### src/rtl/branch_target_predictor.sv
// branch_target_predictor
// Direct-mapped branch target buffer with a 2-bit saturating counter per entry.
// Fetch gets a same-cycle taken/target prediction for pc_f, and execute feeds
// resolved outcomes back through the upd_* inputs. After every reset an init
// FSM walks the whole table and clears it before predictions are enabled.
// Optional build macro: BP_PERF_CNT_EN adds branch and mispredict counters.
module branch_target_predictor #(
   parameter int         INDEX_BITS = 6,
   parameter int         TAG_BITS   = 8,
   parameter logic [1:0] ALLOC_CTR  = 2'b10
) (
   input  logic        clk,
   input  logic        rst,
   input  logic [31:0] pc_f,
   output logic        predict_taken_f,
   output logic [31:0] predict_target_f,
   input  logic        upd_valid,
   input  logic [31:0] upd_pc,
   input  logic        upd_taken,
   input  logic [31:0] upd_target,
   input  logic        upd_pred_taken,
   output logic        init_busy
`ifdef BP_PERF_CNT_EN
   ,
   output logic [31:0] perf_branches,
   output logic [31:0] perf_mispredicts
`endif
);

   localparam int ENTRIES = 1 << INDEX_BITS;
   localparam int TAG_LO  = INDEX_BITS + 2;
   localparam int TAG_HI  = INDEX_BITS + TAG_BITS + 1;

   typedef enum logic {
      INIT = 1'b0,
      RUN  = 1'b1
   } state_t;

   state_t                state;
   state_t                state_next;
   logic [INDEX_BITS-1:0] clr_idx;
   logic [INDEX_BITS-1:0] clr_idx_next;

   logic                  valid_mem  [ENTRIES];
   logic [TAG_BITS-1:0]   tag_mem    [ENTRIES];
   logic [31:0]           target_mem [ENTRIES];
   logic [1:0]            ctr_mem    [ENTRIES];

   logic [INDEX_BITS-1:0] idx_f;
   logic [TAG_BITS-1:0]   tag_f;
   logic [INDEX_BITS-1:0] upd_idx;
   logic [TAG_BITS-1:0]   upd_tag;
   logic                  upd_hit;

   logic                  wr_en;
   logic [INDEX_BITS-1:0] wr_idx;
   logic                  wr_valid;
   logic [TAG_BITS-1:0]   wr_tag;
   logic [31:0]           wr_target;
   logic [1:0]            wr_ctr;

   // PC bits outside the index/tag slices never affect the table
   logic unused_bits;
`ifdef BP_PERF_CNT_EN
   assign unused_bits = ^{pc_f[1:0], pc_f[31:TAG_HI+1], upd_pc[1:0], upd_pc[31:TAG_HI+1]};
`else
   assign unused_bits = ^{pc_f[1:0], pc_f[31:TAG_HI+1], upd_pc[1:0], upd_pc[31:TAG_HI+1],
                          upd_pred_taken};
`endif

   assign idx_f   = pc_f[TAG_LO-1:2];
   assign tag_f   = pc_f[TAG_HI:TAG_LO];
   assign upd_idx = upd_pc[TAG_LO-1:2];
   assign upd_tag = upd_pc[TAG_HI:TAG_LO];
   assign upd_hit = valid_mem[upd_idx] && (tag_mem[upd_idx] == upd_tag);

   // State register; a low rst restarts the table clear from entry 0 at any time
   always_ff @(posedge clk) begin
      if (!rst) begin
         state   <= INIT;
         clr_idx <= '0;
      end else begin
         state   <= state_next;
         clr_idx <= clr_idx_next;
      end
   end

   // Next state: walk every entry once during INIT, then stay in RUN
   always_comb begin
      state_next   = state;
      clr_idx_next = clr_idx;
      init_busy    = 1'b0;
      unique case (state)
         INIT: begin
            init_busy    = 1'b1;
            clr_idx_next = clr_idx + 1'b1;
            if (clr_idx == {INDEX_BITS{1'b1}}) begin
               state_next = RUN;
            end
         end
         RUN: begin
            state_next = RUN;
         end
         default: begin
            state_next = INIT;
         end
      endcase
   end

   // Lookup reads the table as it stands before this cycle's update lands
   always_comb begin
      predict_taken_f  = 1'b0;
      predict_target_f = '0;
      if ((state == RUN) && valid_mem[idx_f] && (tag_mem[idx_f] == tag_f)
          && ctr_mem[idx_f][1]) begin
         predict_taken_f  = 1'b1;
         predict_target_f = target_mem[idx_f];
      end
   end

   // Choose the single table write for this cycle: clear during INIT, else train
   always_comb begin
      wr_en     = 1'b0;
      wr_idx    = upd_idx;
      wr_valid  = 1'b1;
      wr_tag    = upd_tag;
      wr_target = target_mem[upd_idx];
      wr_ctr    = ctr_mem[upd_idx];
      if (state == INIT) begin
         wr_en     = 1'b1;
         wr_idx    = clr_idx;
         wr_valid  = 1'b0;
         wr_tag    = '0;
         wr_target = '0;
         wr_ctr    = 2'b01;
      end else if (upd_valid) begin
         if (upd_hit) begin
            wr_en = 1'b1;
            if (upd_taken) begin
               wr_target = upd_target;
               wr_ctr    = (ctr_mem[upd_idx] == 2'b11) ? 2'b11 : ctr_mem[upd_idx] + 2'd1;
            end else begin
               wr_ctr    = (ctr_mem[upd_idx] == 2'b00) ? 2'b00 : ctr_mem[upd_idx] - 2'd1;
            end
         end else if (upd_taken) begin
            wr_en     = 1'b1;
            wr_target = upd_target;
            wr_ctr    = ALLOC_CTR;
         end
      end
   end

   // Table write port; reset only restarts the clear, it never writes an entry
   always_ff @(posedge clk) begin
      if (rst && wr_en) begin
         valid_mem[wr_idx]  <= wr_valid;
         tag_mem[wr_idx]    <= wr_tag;
         target_mem[wr_idx] <= wr_target;
         ctr_mem[wr_idx]    <= wr_ctr;
      end
   end

`ifdef BP_PERF_CNT_EN
   // Count resolved branches and mispredictions while running, wrapping at 2^32
   always_ff @(posedge clk) begin
      if (!rst) begin
         perf_branches    <= '0;
         perf_mispredicts <= '0;
      end else if ((state == RUN) && upd_valid) begin
         perf_branches <= perf_branches + 32'd1;
         if (upd_pred_taken != upd_taken) begin
            perf_mispredicts <= perf_mispredicts + 32'd1;
         end
      end
   end
`endif

endmodule

### config.mk
export PLATFORM = ihp-sg13g2
export DESIGN_NAME = branch_target_predictor
export DESIGN_NICKNAME = d
export VERILOG_FILES = /design/src/rtl/branch_target_predictor.sv
export SDC_FILE = /design/constraint.sdc
export NUM_CORES = 2
export LEC_CHECK = 0
export BUFFER_PORTS_ARGS = -buffer_cell sg13g2_buf_2
export CORE_UTILIZATION = 63
export DETAILED_ROUTE_END_ITERATION = 16
export HOLD_SLACK_MARGIN = 0.06
export PLACE_DENSITY_LB_ADDON = 0.12
export SYNTH_ARGS = -nofsm -noshare
export SYNTH_HDL_FRONTEND = slang
export SYNTH_SLANG_ARGS = --single-unit
### constraint.sdc
create_clock -name clk -period 3.2 [get_ports clk]
set_input_delay 0.32 -clock clk [delete_from_list [all_inputs] [get_ports clk]]
set_output_delay 0.32 -clock clk [all_outputs]
set_load 0.01 [all_outputs]
# [Word-level counts from Yosys, hierarchy flattened]
# Memory sizes are Yosys's and may differ from the RTL's.
# Index checks and enable logic that the tools add are counted.
[totals] register_bits=7 ram_bits=2752 input_bits=101 wordCells=44 memories=4
[classes] add_sub_neg=3 n_eq_ne=4 muxes=24 bitwise=1 reduce_logical=6
[memory_table] name="target_mem" words=64 word_bits=32 rd=2 rd_clocked_by_memory_dff=0 write_ports=1 line_no="46" rtl="logic [31:0] target_mem [ENTRIES];"
[memory_table] name="tag_mem" words=64 word_bits=8 rd=2 rd_clocked_by_memory_dff=0 write_ports=1 line_no="45" rtl="logic [TAG_BITS-1:0] tag_mem [ENTRIES];"
[memory_table] name="ctr_mem" words=64 word_bits=2 rd=2 rd_clocked_by_memory_dff=0 write_ports=1 line_no="47" rtl="logic [1:0] ctr_mem [ENTRIES];"
[memory_table] name="valid_mem" words=64 word_bits=1 rd=2 rd_clocked_by_memory_dff=0 write_ports=1 line_no="44" rtl="logic valid_mem [ENTRIES];"
[op_table] operator="$mux W32" n=4
[op_table] operator="$eq A8 B8 Y1" n=2
[op_table] operator="$mux W2" n=7
[op_table] operator="$mux W1" n=10
[op_table] operator="$mux W8" n=1
[op_table] operator="$add A6 B1 Y6 const B" n=1
[op_table] operator="$eq A6 B6 Y1 const B" n=1
[op_table] operator="$mux W6" n=1
[op_table] operator="$logic_and A1 B1 Y1" n=5
[op_table] operator="$add A2 B1 Y2 const B" n=1
[op_table] operator="$eq A2 B2 Y1 const B" n=1
[op_table] operator="$logic_not A2 Y1" n=1
[op_table] operator="$pmux W1 S2" n=1
[op_table] operator="$sub A2 B1 Y2 const B" n=1
[op_table] operator="$not A1 Y1" n=1

# [Logic depth before layout (Yosys ltp)]
# An unclocked memory read counts as a cell.
[depth] depth_word=9 depth_mapped=20 mapped_depth_nobuf=10

# [Worst setup path after synthesis]
# OpenSTA, ideal clock, no wires.
[synth_path] path_kind="input to output" start="input pc_f[4]" end="output predict_target_f[10]" t_arrival_ns=2.238 path_slack_ns=0.642 path_stages=12 path_buffers=6 path_cell_list="buf_2 buf_4 buf_2 buf_2 mux4_1 mux4_1 mux4_1 xor2_1 or4_1 buf_2 buf_2 nor2_1"
[synth_via] elab_chain_cells=5 word_cells_on_any_way=9
[synth_lines] item="start, declared" line_no="14" rtl="input logic [31:0] pc_f,"
[synth_lines] item="$mem_v2 Z64 W8 or $mem_v2 Z64 W1 (tied branches)"
[synth_lines] item="$eq A8 B8 Y1 or $logic_and A1 B1 Y1 (tied branches)" line_no="114" rtl="if ((state == RUN) && valid_mem[idx_f] && (tag_mem[idx_f] == tag_f)"
[synth_lines] item="$logic_and A1 B1 Y1" line_no="114"
[synth_lines] item="$logic_and A1 B1 Y1" line_no="115" rtl="&& ctr_mem[idx_f][1]) begin"
[synth_lines] item="$mux W32 (*)" line_no="114"
[synth_lines] item="end, declared" line_no="16" rtl="output logic [31:0] predict_target_f,"
# Every way passes the cells marked *; elsewhere a longest branch is shown, timed or not.

# [Worst setup path after layout]
[layout_path] start="input pc_f[2]" end="output predict_target_f[27]"
# The elaborated chain is that of the path after synthesis.

==> summary.md <==
| Metric | Value |
|---|---|
| Synthesized area | `288000 um^2` |
| Min cycle time layout | `3310 ps` |
| Warnings, synthesis | `1` |
| # rows | `178` |
| Syn-to-layout area delta | `17.5%` |
| Vias per std cell | `7.69` |
| Overflow after GRT | `0` |
| Final net count | `16529` |
| CTS H-Tree Depth | `6` |
| Routed length on Metal4 | `95.9 mm` |
| Clk Latency, worst-skew pair | `490 ps` |
| Largest net degree at the start of global routing | `17` |
| Routed wire length | `832 mm` |
| # DRC | `0` |
| Hold Worst Slack | `277 ps` |
| CP delay by family, top | `buffers and inverters` |
| RSZ-0062 raised after global routing | `yes` |
| I/O Pins | `135` |
| Clock Sinks | `2759` |
| Rel. slew slack | `74.3%` |
| Area share of the largest cell type after synthesis | `46.9%` |
| Crit Path Class | `in2out` |
| Final slew viol count | `0` |
| Worst-margin pin slew | `645 ps` |
| Final worst slack | `-113 ps` |
| Vias in the first global route | `120477` |
| TritonCTS clock tree | `done` |
| Fmax | `302 MHz` |
| Total chip power | `84.6 mW` |
| # Taps | `0` |
| Arrival time worst endpoint | `2990 ps` |
| Syn Inst Count | `12047` |
| Inserted Clock Buffers | `426` |
| Placed instance count | `15990` |
| Clock Path Buffers | `4` |
| Fin. Hold Viols | `0` |
| DIE AREA | `506000 um^2` |
| Share of layout cells above drive strength 1 | `12.8%` |
| CTS clk-pin slew, worst paths | `30 ps` |
| Top cells by count, synth | `3534 x o21ai_1, 2759 x dfrbpq_1, 1615 x mux4_1` |
| Leak | `10000 nW` |
| Slowest stage cell, crit path | `buf_1` |
| Total GRT Usage | `20.3%` |
| Die X | `711 um` |
| Fin Setup TNS | `-1460 ps` |
| Post-DP HPWL | `641 mm` |
| VDD IR max | `0.0116 V` |
| Most frequent CP cell | `buf_2` |
| Die Ht | `711 um` |
| Max Cap Viol | `0` |
| Final cell count without fillers | `16485` |
| Synth area leaders | `dfrbpq_1 47%, mux4_1 21%, o21ai_1 11%` |
| Critical Path Start Type | `input pin` |
| Failing checks | `max-fanout violations, negative setup slack` |
| Critical-path cell list | `buf_2 > buf_16 > buf_16 > buf_8 > buf_2 > buf_2 > buf_1 > buf_1 > buf_1 > mux4_1 > mux4_1 > mux4_1 > nor2b_2 > buf_2` |
| Clk_skew | `24.9 ps` |
| Critical path capture point type | `output port` |
| Sequential area share after synthesis | `46.9%` |
| First-pass GRT wire length | `1140 mm` |
| CP Max Fanout | `8` |
| Most common cell in the netlist | `o21ai_1` |
| Initial drt markers | `13623` |
| Initial antenna violation count | `8` |
| Worst path required time | `2880 ps` |
| Final setup fails | `39` |
| Initial Utilization | `63.3%` |
| DRT Metal2 WL | `376 mm` |
| Buffers on Ports | `97` |
| Via count | `126781` |
| Power Density | `250 nW/um^2` |
| Yosys cell types | `44` |
| Outcome | `complete, but fails checks` |
| Max-fanout violation count | `5` |
| Core area | `455000 um^2` |
| Crit-path max cell delay | `310 ps` |
| Wire length on Metal3 | `355 mm` |
| Leading area contributor after synthesis | `dfrbpq_1` |
| Placer's final routability congestion estimate | `0.567` |
| First-pass DRT Iterations | `5` |
| Syn_area_per_cell | `23.9 um^2` |
| Register bit total from synthesis | `2759` |
| CTS root buf | `buf_16` |
| Worst hold path type | `in2reg` |
| Buf/Inv on CP | `10` |
| Tcrit/Tclk final | `104%` |
| Routed len/inst | `50.5 um` |
| Synth Flop Type | `dfrbpq_1` |
| Post-DRT Antenna Nets | `0` |
-- power by group --
group / switching (mW) / internal (mW)
clock network: 11.1 / 21.1
registers: 0.0112 / 46.7
logic: 2.65 / 2.97
total: 13.8 / 70.8
-- final timing paths --
path	startpoint	end	slack [ps]	depth (start not counted)
hold reg to reg	ctr_mem[42][0]	ctr_mem[42][0]	290	2
setup reg to reg	valid_mem[7]	target_mem[16][30]	210	19
hold / removal	upd_pc[10]	tag_mem[10][2]	280	4
setup / recovery	pc_f[2]	predict_target_f[27]	-110	14
-- tightest hold or removal path, cell delays in order --
cell	delay, ps
buf_2	80
and2_1	190
nand2_1	80
o21ai_1	50
-- stage by stage --
| stage | setup WS (ps) | cell area [um^2] | utilization (%) |
|---|---|---|---|
| finish | -113 | 339000 | 74.4 |
| global route | -233 | 338000 | 74.4 |
| CTS | -146 | 338000 | 74.4 |
| detailed placement | -594 | 317000 | 69.7 |
| global placement | -644 | 317000 | 69.7 |
| floorplan | 642 | 308000 | - |
-- routing by layer --
metal / part of all wire (%) / GRT usage, % / vias up
Metal5: 0.59 / 0.257 / -
Metal1: - / - / 55682
Metal2: 45 / 47.2 / 61740
Metal4: 12 / 3.91 / 327
Metal3: 43 / 31.4 / 9032
-- logic make-up (layout without fill, tap and decap cells) --
| logic type | count (synthesis) | after routing | synth area share (%) |
|---|---|---|---|
| and+or+nand+nor | 932 | 932 | 2.84 |
| AOI/OAI and AO/OA | 3788 | 3788 | 12.0 |
| DFF | 2759 | 2759 | 46.9 |
| xor gates and xnor gates | 17 | 17 | 0.0857 |
| other | 1 | 2778 | 0.00252 |
| buffers and inverters | 1795 | 3456 | 9.59 |
| muxes | 2755 | 2755 | 28.5 |
-- cell usage in the layout, fill, tap and decap left out, types with 96 or more instances in the layout --
master,synthesis,layout
o21ai_1,3534,3534
tiehi,1,2759
dfrbpq_1,2759,2743
mux4_1,1615,1615
buf_1,485,1392
mux2_1,1140,1140
buf_2,409,595
buf_16,123,588
buf_4,303,465
buf_8,429,370
nand3_1,259,259
nand2_1,258,257
a21oi_1,196,195
nor2_1,107,99
nand2b_1,96,96
-- repair_timing --
item                       CTS  global route
hold buffers                 1             0
setup buffers                5             6
pin swaps                    6             6
setup endpoints to repair   32           257
cloned                       0             0
gates resized for setup     34            29
hold endpoints to repair     7             0
-- final cells by class --
cell class                 count  area (um^2)
antenna                       19          103
clock buffer                 465        21100
clock inverter                 1         5.44
fill                       17396       116000
inverter                      44          249
multi-input combinational   7492       125000
sequential                  2759       135000
tie                         2759        20000
timing repair buffer        2946        36600
-- sequential cells by signal (all words and copies together) (netlist names) --
register / flops
state: 1
tag_mem: 512
valid_mem: 64
target_mem: 2048
clr_idx: 6
ctr_mem: 128
Note: power is estimated with default switching activity, not from simulation.
